<file path="src/rtl/lock_pkg.sv">
// Shared types and defaults for the door-lock control blocks.
package lock_pkg;

  // Tick rate of the lock's ms-rate system clock.
  localparam int DEFAULT_CLK_HZ = 1000;

  typedef enum logic [1:0] {
    IDLE     = 2'd0,
    ACTIVE   = 2'd1,
    COOLDOWN = 2'd2
  } hold_state_t;

endpackage

</file>
<file path="src/rtl/sec_tick_counter.sv">
// Sub-second counter: counts 0..CLK_HZ-1 while enabled and emits a
// one-cycle tick on the cycle it wraps back to 0.
module sec_tick_counter #(
  parameter int CLK_HZ = 1000
) (
  input  logic clk,
  input  logic rst_n,
  input  logic clear,
  input  logic en,
  output logic tick
);

  localparam int CW = $clog2(CLK_HZ) + 1;
  localparam logic [CW-1:0] LAST = CW'(CLK_HZ - 1);

  logic [CW-1:0] cnt_q;

  // Sub-counter: clear has priority, wraps at CLK_HZ-1, holds when disabled.
  always_ff @(posedge clk or negedge rst_n) begin
    if (!rst_n) begin
      cnt_q <= '0;
    end else if (clear) begin
      cnt_q <= '0;
    end else if (en) begin
      cnt_q <= (cnt_q == LAST) ? '0 : cnt_q + CW'(1);
    end
  end

  assign tick = en & ~clear & (cnt_q == LAST);

endmodule

</file>
<file path="src/rtl/hold_pulse_gen.sv">
// Timed actuator drive: a one-cycle start holds pulse_out high for exactly
// HOLD_S seconds, then a COOLDOWN_CYC-cycle cooldown blocks new requests.
// Optional macro HOLD_PULSE_RETRIGGER_EN: start during a hold restarts it.
//
// state    | meaning
// IDLE     | waiting for start, all outputs low
// ACTIVE   | pulse_out high, seconds counting down
// COOLDOWN | actuator off, busy, start/abort ignored
module hold_pulse_gen
  import lock_pkg::*;
#(
  parameter int HOLD_S       = 5,
  parameter int CLK_HZ       = DEFAULT_CLK_HZ,
  parameter int COOLDOWN_CYC = 500
) (
  input  logic       clk,
  input  logic       rst_n,
  input  logic       start,
  input  logic       abort,
  output logic       pulse_out,
  output logic       busy,
  output logic       done,
  output logic       aborted,
  output logic [7:0] remaining_s
);

  localparam int SW  = $clog2(HOLD_S) + 1;
  localparam int CDW = $clog2(COOLDOWN_CYC) + 1;
  localparam logic [SW-1:0]  SEC_LOAD = SW'(HOLD_S);
  localparam logic [SW-1:0]  SEC_ONE  = SW'(1);
  localparam logic [CDW-1:0] CD_LOAD  = CDW'(COOLDOWN_CYC);
  localparam logic [CDW-1:0] CD_ONE   = CDW'(1);
  // A zero-length cooldown goes straight back to IDLE.
  localparam hold_state_t AFTER_HOLD = (COOLDOWN_CYC == 0) ? IDLE : COOLDOWN;

  hold_state_t    state_q, state_d;
  logic [SW-1:0]  sec_q, sec_d;
  logic [CDW-1:0] cd_q, cd_d;
  logic           sec_tick;
  logic           retrig;
  logic           last_cycle;
  logic           pulse_d, busy_d, done_d, aborted_d;
  logic [7:0]     rem_d;

`ifdef HOLD_PULSE_RETRIGGER_EN
  assign retrig = (state_q == ACTIVE) & start & ~abort;
`else
  assign retrig = 1'b0;
`endif

  sec_tick_counter #(.CLK_HZ(CLK_HZ)) u_sec_tick (
    .clk   (clk),
    .rst_n (rst_n),
    .clear ((state_q != ACTIVE) | retrig | abort),
    .en    (state_q == ACTIVE),
    .tick  (sec_tick)
  );

  assign last_cycle = sec_tick & (sec_q == SEC_ONE);

  // State register plus seconds and cooldown down-counters.
  always_ff @(posedge clk or negedge rst_n) begin
    if (!rst_n) begin
      state_q <= IDLE;
      sec_q   <= '0;
      cd_q    <= '0;
    end else begin
      state_q <= state_d;
      sec_q   <= sec_d;
      cd_q    <= cd_d;
    end
  end

  // Next-state and counter update; abort beats start and completion.
  always_comb begin
    state_d = state_q;
    sec_d   = sec_q;
    cd_d    = cd_q;
    case (state_q)
      IDLE: begin
        if (start && !abort) begin
          state_d = ACTIVE;
          sec_d   = SEC_LOAD;
        end
      end
      ACTIVE: begin
        if (abort || (!retrig && last_cycle)) begin
          state_d = AFTER_HOLD;
          sec_d   = '0;
          cd_d    = CD_LOAD;
        end else if (retrig) begin
          sec_d = SEC_LOAD;
        end else if (sec_tick) begin
          sec_d = sec_q - SEC_ONE;
        end
      end
      COOLDOWN: begin
        if (cd_q == CD_ONE || cd_q == '0) begin
          state_d = IDLE;
          cd_d    = '0;
        end else begin
          cd_d = cd_q - CD_ONE;
        end
      end
      default: begin
        state_d = IDLE;
        sec_d   = '0;
        cd_d    = '0;
      end
    endcase
  end

  // Next values of the registered outputs, derived from the next state.
  always_comb begin
    pulse_d   = (state_d == ACTIVE);
    busy_d    = (state_d != IDLE);
    done_d    = (state_q == ACTIVE) & ~abort & ~retrig & last_cycle;
    aborted_d = (state_q == ACTIVE) & abort;
    rem_d     = (state_d == ACTIVE) ? 8'(sec_d) : 8'd0;
  end

  // Output register; reset drops the actuator without any strobe.
  always_ff @(posedge clk or negedge rst_n) begin
    if (!rst_n) begin
      pulse_out   <= 1'b0;
      busy        <= 1'b0;
      done        <= 1'b0;
      aborted     <= 1'b0;
      remaining_s <= 8'd0;
    end else begin
      pulse_out   <= pulse_d;
      busy        <= busy_d;
      done        <= done_d;
      aborted     <= aborted_d;
      remaining_s <= rem_d;
    end
  end

endmodule

</file>
<file path="config.mk">
export PLATFORM = asap7
export DESIGN_NAME = hold_pulse_gen
export DESIGN_NICKNAME = d
export VERILOG_FILES = /design/src/rtl/lock_pkg.sv /design/src/rtl/sec_tick_counter.sv /design/src/rtl/hold_pulse_gen.sv
export SDC_FILE = /design/constraint.sdc
export NUM_CORES = 1
export LEC_CHECK = 0
export BUFFER_PORTS_ARGS = -buffer_cell BUFx3_ASAP7_75t_R
export CAP_MARGIN = 30
export CELL_PAD_IN_SITES_DETAIL_PLACEMENT = 1
export CELL_PAD_IN_SITES_GLOBAL_PLACEMENT = 1
export CORE_ASPECT_RATIO = 0.7
export CORE_MARGIN = 1
export CORE_UTILIZATION = 48
export CORNER = BC
export CTS_CLUSTER_DIAMETER = 40
export DETAILED_ROUTE_END_ITERATION = 7
export GPL_TIMING_DRIVEN = 0
export PLACE_DENSITY_LB_ADDON = 0.2
export RECOVER_POWER = 50
export SKIP_LAST_GASP = 1
export SYNTH_ARGS = -nofsm -noshare
export SYNTH_HDL_FRONTEND = slang
export SYNTH_SLANG_ARGS = --single-unit
</file>
<file path="constraint.sdc">
# times in ps, capacitances in fF
create_clock -name clk -period 325 [get_ports clk]
set_clock_uncertainty 20 [all_clocks]
set_input_delay 16.25 -clock clk [delete_from_list [all_inputs] [get_ports clk]]
set_output_delay 16.25 -clock clk [all_outputs]
set_load 3 [all_outputs]
</file>
==> reports/results.tsv, run 1 <==
metric	value	unit
outcome	finished clean	
die_x	10.9	um
power_density	17900	nW/um2
gp_congestion	0.535	
finalCritPeriodShare	0.775	
drcViolationCount	0	
vdd_drop_max	6.60	mV
synth_area_per_cell	0.148	um2
slew_headroom	0.653	
cp_data_arrival_time	258	ps
diodes	0	
start_util	0.506	
drv_slew	0	
crit_required	331	ps
hold_viol_final	0	
dpl_cell_area	30.4	um2
fillers	392	
core	52.6	um2
setup_viol	0	
netSwitchingFraction	0.412	
pwr-share-seq	0.363	
leakage	14.9	nW
die_area	89.7	um2
io_buffers	11	
overflow	0	
clockBufferDepth	2	
pwr-share-clk	0.148	
ys_warn_count	1	
cts_tree	built	
antenna_left	0	
period_needed	252	ps
p_int	0.000332	W
ys_ff_latch	34	
hp-class	primary input to async pin	
pwr-share-comb	0.489	
grt_max_degree	35	
cap_violations	0	
cts_setup_buffers	0	
post_drt_wl_per_cell	1.60	um
htree_num_levels	2	
synth_area	26.6	um2
dr.pass1.iters	2	
drtIter0Drc	48	
grt.total_usage	0.0671	
ys_seq_area_frac	0.484	
path_clk_slew	24	ps
endpoint_kind	register	
cts_root_buffer	BUFx2	
cp_max_fo	10	
fmax	3970	MHz
cts_buffers	5	
tightest_slew	111	ps
area_growth	18.2	%
rsz0062_at_grt	false	
fin_area	31.4	um2
dp_hpwl	345	um
vias	1808	
worstSetupStartpointType	register	
io_pins	16	
worstSetupPathType	register to register	
clock_latency	38	ps
die_h	8.23	um
postSynthCellCount	180	
via_per_inst	6.32	
clkSinkCount	34	
grt_pass1_vias	1665	
totalWireLength	459	um
rows	22	
drive_gt1_frac	0.310	
fin_nets	245	
grt_pass1_wl	771	um
p_switching	0.000232	W
yosysUniqueCellTypes	34	
setup_tns	0	ps
synth_stat cells:
cell type | n | area, um2
BUFx6f | 3 | 0.437
AO221x1 | 1 | 0.146
XOR2x2 | 2 | 0.321
TIEHIx1 | 1 | 0.0437
OR2x2 | 2 | 0.175
NOR2x1 | 7 | 0.612
BUFx2 | 6 | 0.437
TIELOx1 | 1 | 0.0437
AO31x2 | 1 | 0.233
OA22x2 | 2 | 0.292
AO22x2 | 1 | 0.146
INVx1 | 24 | 1.05
AND2x2 | 14 | 1.22
AO21x1 | 6 | 0.525
AO22x1 | 2 | 0.262
OR2x4 | 1 | 0.117
AND4x1 | 2 | 0.204
AOI22x1 | 2 | 0.292
NAND2x1 | 10 | 0.875
XNOR2x1 | 1 | 0.175
OR5x1 | 1 | 0.117
OA31x2 | 1 | 0.219
OR4x1 | 5 | 0.510
NOR3x1 | 1 | 0.160
AND4x2 | 1 | 0.117
OR3x1 | 9 | 0.787
OA211x2 | 1 | 0.117
OAI21x1 | 8 | 0.933
XNOR2x2 | 4 | 0.642
AOI21x1 | 2 | 0.233
AND3x1 | 13 | 1.14
OA21x2 | 10 | 1.02
AO32x1 | 1 | 0.117
DFFASRHQNx1 | 34 | 12.9
final cells by class:
cell class / instances / area [um2] / share of cell area
clock buffers: 7 / 0.510 / 0.0162
well taps: 44 / 1.28 / 0.0408
flip-flops and latches: 34 / 12.9 / 0.410
plain buffers: 9 / 0.875 / 0.0278
inverters: 24 / 1.05 / 0.0334
repair buffers: 18 / 1.40 / 0.0445
clock inverters: 1 / 0.0729 / 0.00232
tie cells: 38 / 1.66 / 0.0529
multi-input cells: 111 / 11.7 / 0.372
path summary, 6_finish.rpt:
check / startpoint / endpoint / slack (ps) / depth (start not counted)
setup / recovery: u_sec_tick.cnt_q[6] / cd_q[2] / 73 / 7
hold / removal: rst_n / u_sec_tick.cnt_q[7] / 6 / 4
setup reg to reg: u_sec_tick.cnt_q[6] / cd_q[2] / 73 / 7
hold reg to reg: cd_q[7] / cd_q[7] / 25 / 1
max in group asynchronous: rst_n / sec_q[1] / 252 / 4
min in group clk: abort / aborted / 6 / 5
kinds of logic (layout without fill, tap and decap cells):
logic type / count (synthesis) / in the layout / synth area share
simple gates: 66 / 66 / 0.227
compound gates: 38 / 38 / 0.170
flops: 34 / 34 / 0.484
buf+inv: 33 / 59 / 0.0723
xor+xnor: 7 / 7 / 0.0427
other cells: 2 / 38 / 0.00329
sequential cells by signal, summed over array words and instances, names as in the netlist:
name / cells
done: 1
sec_q: 4
aborted: 1
cd_q: 10
u_sec_tick.cnt_q: 11
busy: 1
pulse_out: 1
state_q: 1
remaining_s: 4
metrics by stage:
step	worst slack, ps	hold slack, ps	total power [W]	utilization	instances
4_1_cts	72.6	6.51	0.000568	0.599	286
5_1_grt	68.1	5.90	0.000584	0.598	286
2_1_floorplan	87.0	-20.7	0.000442	-	216
3_3_place_gp	79.5	7.38	0.000476	0.578	271
6_report	73.1	5.85	0.000564	0.598	286
3_5_place_dp	77.9	8.03	0.000484	0.578	271
worst max-delay path, stage by stage (launching register included):
cell and delay, ps:
DFFASRHQNx1 60, OR4x1 34, OR5x1 36, BUFx6f 18, OA31x2 19, BUFx6f 16, NAND2x1 9, AND4x2 26
placed cells by master (no fill, tap or decap), drive strengths merged:
master     synthesis  final
OA21              10     10
OR2                3      3
XOR2               2      2
AO22               3      3
XNOR2              5      5
TIELO              1      4
AND2              14     14
OA31               1      1
AO21               6      6
DFFASRHQN         34     34
OAI21              8      8
AOI21              2      2
OR4                5      5
OR3                9      9
NOR2               7      7
NAND2             10     10
AOI22              2      2
AND4               3      3
AO31               1      1
AO32               1      1
OA211              1      1
BUF                9     34
NOR3               1      1
AO221              1      1
OA22               2      2
AND3              13     13
INV               24     25
TIEHI              1     34
OR5                1      1
power groups by stage:
| stage | Clock, W | Sequential, W | Combinational [W] |
|---|---|---|---|
| after floorplan | 0 | 0.000204 | 0.000238 |
| after global placement | 0 | 0.000207 | 0.000269 |
| after detailed placement | 0 | 0.000209 | 0.000274 |
| after CTS | 0.0000843 | 0.000205 | 0.000278 |
| after global routing | 0.0000880 | 0.000208 | 0.000288 |
| final | 0.0000833 | 0.000205 | 0.000276 |
repair_timing:
action | 4_1_cts | 5_1_grt
hold endpoints to repair | 42 | 0
gates resized for setup | 0 | 0
hold buffers | 7 | 0
per-layer routing:
metal / vias up / routed length, um / global-route usage / share of wire
M2: 1025 / 201 / 0.171 / 0.44
M7: - / 0 / 0 / 0
M4: 11 / 38 / 0.0229 / 0.083
M3: 91 / 208 / 0.117 / 0.45
M1: 681 / - / - / -
M6: 0 / 0 / 0 / 0
M5: 0 / 11 / 0.0192 / 0.024
Power figures use the tool's default switching activity.
==> run 2: changes to the inputs <==
- ABC_AREA: not set -> 1
- clock period: 325 -> 240 ps (I/O delays scaled with it)
==> run 2 against run 1 <==
  * Worst hold slack lost 3.7 ps
  * Fmax grew 7.3%
  * Sequential power shrank 33%
  * Clock-buffer cell count grew 1
  * Global-route usage grew 0.79 points
  * First-iteration DRC count shrank 33%
  * Synthesized area grew 10%
  * Routed wire length grew 13%
  * Critical path depth grew 2
  * Register-to-register slack lost 68 ps
  * Combinational power shrank 94%
  * Largest cell class is now multi-input combinational cells
  * Largest power group is now the clock network
==> reports/results.tsv, run 2 <==
metric	value	unit
antenna_left	0	
post_drt_wl_per_cell	1.59	um
top_regs	u_sec_tick.cnt_q x11, cd_q x10	
vias	1933	
rsz0062_at_grt	false	
crit_required	245	ps
tightest_slew	114	ps
io_pins	16	
stdcell_count	326	
fillers	445	
cts_root_buffer	BUFx2	
start_util	0.507	
synth_area	29.3	um2
ys_warn_count	1	
diodes	0	
placed_cells	305	
area_growth	19.5	%
synth_area_per_cell	0.138	um2
gp_congestion	0.509	
totalWireLength	518	um
leakage	19.2	nW
hp-class	primary input to async pin	
via_per_inst	5.93	
worstSetupPathType	register to register	
postSynthCellCount	212	
die_area	96.7	um2
power_density	8790	nW/um2
vdd_drop_max	4.27	mV
overflow	0	
synth_largest_area_cell	DFFASRHQNx1	
htree_num_levels	2	
setup_viol	0	
drv_slew	0	
dp_hpwl	366	um
worstSetupStartpointType	register	
synth-async-reset-ratio	1.00	
synth_top_area_frac	0.440	
period_needed	235	ps
grt_pass1_vias	1890	
ys_top_cells_by_area	DFFASRHQNx1 (44%), NAND2x1 (7.2%), AND3x1 (6.0%), AOI21x1 (5.6%), INVx1 (4.8%)	
path_cells	NOR2x2, NAND2x2, NOR2x2, NAND2x2, OAI21x1, NAND2x2, INVx3, OA21x2, NOR2x2	
io_buffers	11	
cap_violations	0	
rows	23	
clock_latency	38	ps
core	57.7	um2
yosysUniqueCellTypes	31	
setup_tns	0	ps
ys_seq_area_frac	0.440	
grt_pass1_wl	892	um
endpoint_kind	register	
regMostFlops	u_sec_tick.cnt_q	
largest_register_ffs	11	
die_x	11.3	um
critPathLaunch	u_sec_tick.cnt_q[0]	
crit_path_max_incr_delay	56	ps
cp_data_arrival_time	239	ps
cts_buffers	5	
clockBufferDepth	2	
cp_max_fo	8	
grt_max_degree	35	
die_h	8.53	um
r2r_start	u_sec_tick.cnt_q[0]	
synthTopCellsByCount	DFFASRHQNx1 (34), INVx1 (32), NAND2x1 (24), AND3x1 (20), NOR2x1 (15)	
clkSinkCount	34	
dr.pass1.iters	4	
path_clk_slew	24	ps
slew_headroom	0.644	
cts-resized-gates	0	
finalCritPeriodShare	0.978	
ys_ff_latch	34	
critical-path-slowest-cell	DFFASRHQNx1	
fmax	4260	MHz
drtIter0Drc	32	
cts_tree	built	
fin_nets	283	
hold_viol_final	0	
yosysMostFrequentCell	DFFASRHQNx1	
grt.total_usage	0.0750	
p_total	0.000307	W
yosys_most_used_dff	DFFASRHQNx1	
layout_common_cells	DFFASRHQNx1 (34), TIEHIx1 (34), INVx1 (32), NAND2x1 (24)	
drive_gt1_frac	0.271	
drcViolationCount	0	
outcome	finished clean	
[run 2: cell count changes after synthesis, moves of 3 or more]
cell | before | now
NOR2x1 | 7 | 15
NAND2x2 | 0 | 3
OR3x1 | 9 | 2
INVx1 | 24 | 32
AOI21x1 | 2 | 14
OA21x2 | 10 | 3
AND3x1 | 13 | 20
OR4x1 | 5 | 1
NAND3x1 | 0 | 4
NAND2x1 | 10 | 24
INVx2 | 0 | 3
NOR2x2 | 0 | 5
[run 2: what timing repair did]
item,CTS,global route
setup buffers,0,4
endpoints found under the setup margin,0,3
hold buffers,9,0
endpoints found under the hold margin,45,0
[run 2: layout make-up]
cell class	instances	area [um2]	share of cell area
clock buffers	8	0.846	0.0242
inverters	37	1.74	0.0496
tie cells	38	1.66	0.0475
flip-flops and latches	34	12.9	0.368
well taps	46	1.34	0.0383
repair buffers	24	1.95	0.0559
plain buffers	6	0.525	0.0150
multi-input cells	133	14.0	0.401
[run 2: worst paths after layout]
path / to / depth (start not counted) / slack, ps
worst max-delay path: cd_q[9] / 9 / 5
worst min-delay path: u_sec_tick.cnt_q[8] / 4 / 2
worst max register to register: cd_q[9] / 9 / 5
worst min register to register: cd_q[9] / 1 / 25
max in group asynchronous: state_q[1] / 4 / 172
min in group clk: sec_q[1] / 5 / 4
[run 2: cell families after synthesis]
kind of cell | Yosys count | share of synthesized area
xor+xnor | 8 | 0.0438
compound gates | 34 | 0.131
other cells | 2 | 0.00299
buf+inv | 43 | 0.0772
flops | 34 | 0.440
simple gates | 91 | 0.305
[run 2: metrics by stage]
stage	worst slack (ps)	hold slack (ps)	utilization	cell area, um2
after floorplan	20.9	-24.9	-	30.8
after global placement	7.94	4.21	0.575	33.1
after detailed placement	6.12	3.97	0.575	33.1
after CTS	3.76	2.29	0.601	34.6
after global routing	0.270	3.99	0.606	35.0
final	5.18	2.14	0.606	35.0
[run 2: routing by layer]
| layer | vias up | wire, um | GRT usage | share of wire |
|---|---|---|---|---|
| M1 | 759 | - | - | - |
| M2 | 1079 | 244 | 0.192 | 0.47 |
| M3 | 84 | 223 | 0.132 | 0.43 |
| M4 | 11 | 41 | 0.0212 | 0.079 |
| M5 | 0 | 9 | 0.0244 | 0.017 |
| M6 | 0 | 0 | 0 | 0 |
| M7 | - | 0 | 0 | 0 |
[run 2: critical path, delay by kind of cell, from the launching register on]
kind	cells	cell delay, ps
buffers and inverters	1	11
and+or+nand+nor	6	92
DFF	1	56
AOI/OAI and AO/OA	2	37
[run 2: power by group]
part           switching, W   total, W  internal (W)  leakage [nW]
sequential                0   0.000138      0.000138          3.76
combinational     0.0000124  0.0000169    0.00000449          14.8
clock             0.0000722   0.000152     0.0000800         0.641
==> run 3: changes to the inputs <==
--- a/config.mk
+++ b/config.mk
@@ -7,4 +7,5 @@
 export LEC_CHECK = 0
 export ABC_AREA = 1
+export ABC_CLOCK_PERIOD_IN_PS = 240
 export BUFFER_PORTS_ARGS = -buffer_cell BUFx3_ASAP7_75t_R
 export CAP_MARGIN = 30
@@ -20,4 +21,5 @@
 export PLACE_DENSITY_LB_ADDON = 0.2
 export RECOVER_POWER = 50
+export SETUP_SLACK_MARGIN = 10.0
 export SKIP_LAST_GASP = 1
 export SYNTH_ARGS = -nofsm -noshare
--- a/constraint.sdc
+++ b/constraint.sdc
@@ -4,3 +4,3 @@
 set_input_delay 12 -clock clk [delete_from_list [all_inputs] [get_ports clk]]
 set_output_delay 12 -clock clk [all_outputs]
-set_load 3 [all_outputs]
+set_load 1 [all_outputs]
==> run 3 against run 2 <==
  * Total power shrank 0.18%
  * Via count grew 2.1%
  * Clock-buffer cell count is the same
  * Setup slack gained 11 ps
  * Clock power is essentially flat
  * Flip-flop and latch count is the same
  * Routed wire length grew 2.1%
  * Critical path type unchanged
  * Highest routed layer unchanged
==> reports/results.tsv, run 3 (synthesis gave the netlist of run 2 again) <==
metric	value	unit
clkSinkCount	34	
drv_slew	0	
cts-resized-gates	0	
netSwitchingFraction	0.274	
setup_viol	0	
setup_tns	0	ps
antenna_left	0	
grt_max_degree	35	
htree_num_levels	2	
stdcell_count	331	
cts_tree	built	
area_growth	20.8	%
cap_violations	0	
pwr-share-comb	0.052	
fin_nets	288	
p_int	0.000223	W
vias	1974	
via_per_inst	5.96	
rows	23	
die_h	8.53	um
clockBufferDepth	2	
clock_latency	38	ps
worstSetupPathType	register to register	
crit_required	245	ps
start_util	0.507	
hold_viol_final	0	
tightest_slew	109	ps
top_regs	u_sec_tick.cnt_q x11, cd_q x10	
cts_root_buffer	BUFx2	
pwr-share-clk	0.497	
die_x	11.3	um
largest_register_ffs	11	
placed_cells	305	
reg2reg_setup_slack	16	ps
worstSetupStartpointType	register	
grt-busiest-layer	M2	
use_m4	0.0212	
path_cells	NOR2x2, NAND2x2, NOR2x2, NAND2x2, OAI21x1, NAND2x2, INVx3, OA21x2, NOR2x2	
dp_hpwl	366	um
critical-path-slowest-cell	DFFASRHQNx1	
pwr-share-seq	0.451	
path_clk_slew	24	ps
drcViolationCount	0	
grt_pass1_vias	1923	
rsz0062_at_grt	false	
dr.pass1.iters	4	
vdd_drop_max	4.27	mV
cp_top_family	simple AND/OR/NAND/NOR gates	
cp_max_fo	6	
fmax	4460	MHz
drtIter0Drc	42	
period_needed	224	ps
die_area	96.7	um2
use_m3	0.138	
min_path_cells	5	
diodes	0	
endpoint_kind	register	
grt.total_usage	0.0764	
hp-class	primary input to register	
slew_headroom	0.661	
core	57.7	um2
overflow	0	
routed-wl-m3	233	um
worstRegToRegCells	9	
fillers	450	
layout_common_cells	DFFASRHQNx1 (34), TIEHIx1 (34), INVx1 (32), NAND2x1 (24), BUFx2 (24)	
io_buffers	11	
wl_m4	47	um
outcome	finished clean	
regMostFlops	u_sec_tick.cnt_q	
crit_cells	9	
post_drt_wl_per_cell	1.60	um
grt_pass1_wl	908	um
cts_buffers	5	
totalWireLength	529	um
leakage	19.7	nW
finalCritPeriodShare	0.934	
wl_m2	237	um
crit_buf_inv	1	
p_switching	0.0000840	W
drive_gt1_frac	0.284	
crit_path_max_incr_delay	53	ps
power_density	8680	nW/um2
cp_data_arrival_time	229	ps
io_pins	16	
m2_usage	0.192	
gp_congestion	0.509	
==> run 3: changes by cell type in the layout (fill, tap and decap cells not counted) <==
cell / before / now
BUFx3: 15 / 16
BUFx2: 20 / 24
==> run 3: path summary, 6_finish.rpt <==
check | start | endpoint
worst max-delay path | u_sec_tick.cnt_q[1] | cd_q[9]
worst min-delay path | start | sec_q[1]
worst max register to register | u_sec_tick.cnt_q[1] | cd_q[9]
worst min register to register | cd_q[9] | cd_q[9]
max in group asynchronous | rst_n | aborted
min in group asynchronous | rst_n | u_sec_tick.cnt_q[8]
==> run 3: final cells by class <==
class	count	area, um2	area share
Tap cell	46	1.34	0.0379
Sequential cell	34	12.9	0.365
Multi-Input combinational cell	133	14.0	0.397
Buffer	6	0.525	0.0148
Timing Repair Buffer	29	2.33	0.0660
Clock buffer	8	0.846	0.0239
Tie cell	38	1.66	0.0470
Inverter	37	1.74	0.0491
==> run 3: routing by layer <==
metal,up-vias,part of all wire
M6,0,0
M2,1105,0.45
M4,12,0.089
M7,-,0
M5,0,0.021
M1,769,-
M3,88,0.44
==> run 3: what timing repair did <==
action,CTS,global route
endpoints found under the hold margin,45,0
setup endpoints to repair,3,6
hold buffers,9,0
setup buffers,6,3
pin swaps,1,0
==> run 3: stage by stage <==
step	utilization	area (um2)	total power [W]	hold slack [ps]	setup slack, ps
finish	0.613	35.4	0.000307	3.68	16.0
global route	0.613	35.4	0.000317	3.92	11.0
CTS	0.610	35.2	0.000309	2.29	13.9
detailed placement	0.575	33.1	0.000156	3.97	6.12
global placement	0.575	33.1	0.000156	4.21	7.94
floorplan	-	30.8	0.000150	-24.9	23.1
==> run 3: power groups by stage <==
stage	Clock (W)	Combinational, W	Sequential [W]
after detailed placement	0	0.0000128	0.000143
after global routing	0.000161	0.0000172	0.000138
final	0.000153	0.0000158	0.000138
after CTS	0.000155	0.0000156	0.000138
after floorplan	0	0.00000701	0.000143
after global placement	0	0.0000128	0.000143
==> run 3: worst reg2reg max path, stage by stage, from the launching register on <==
cell         delay, ps
DFFASRHQNx1         53
NOR2x2              16
NAND2x2             18
NOR2x2              14
NAND2x2             13
OAI21x1             21
NAND2x2             22
INVx3               10
OA21x2              16
NOR2x2               7
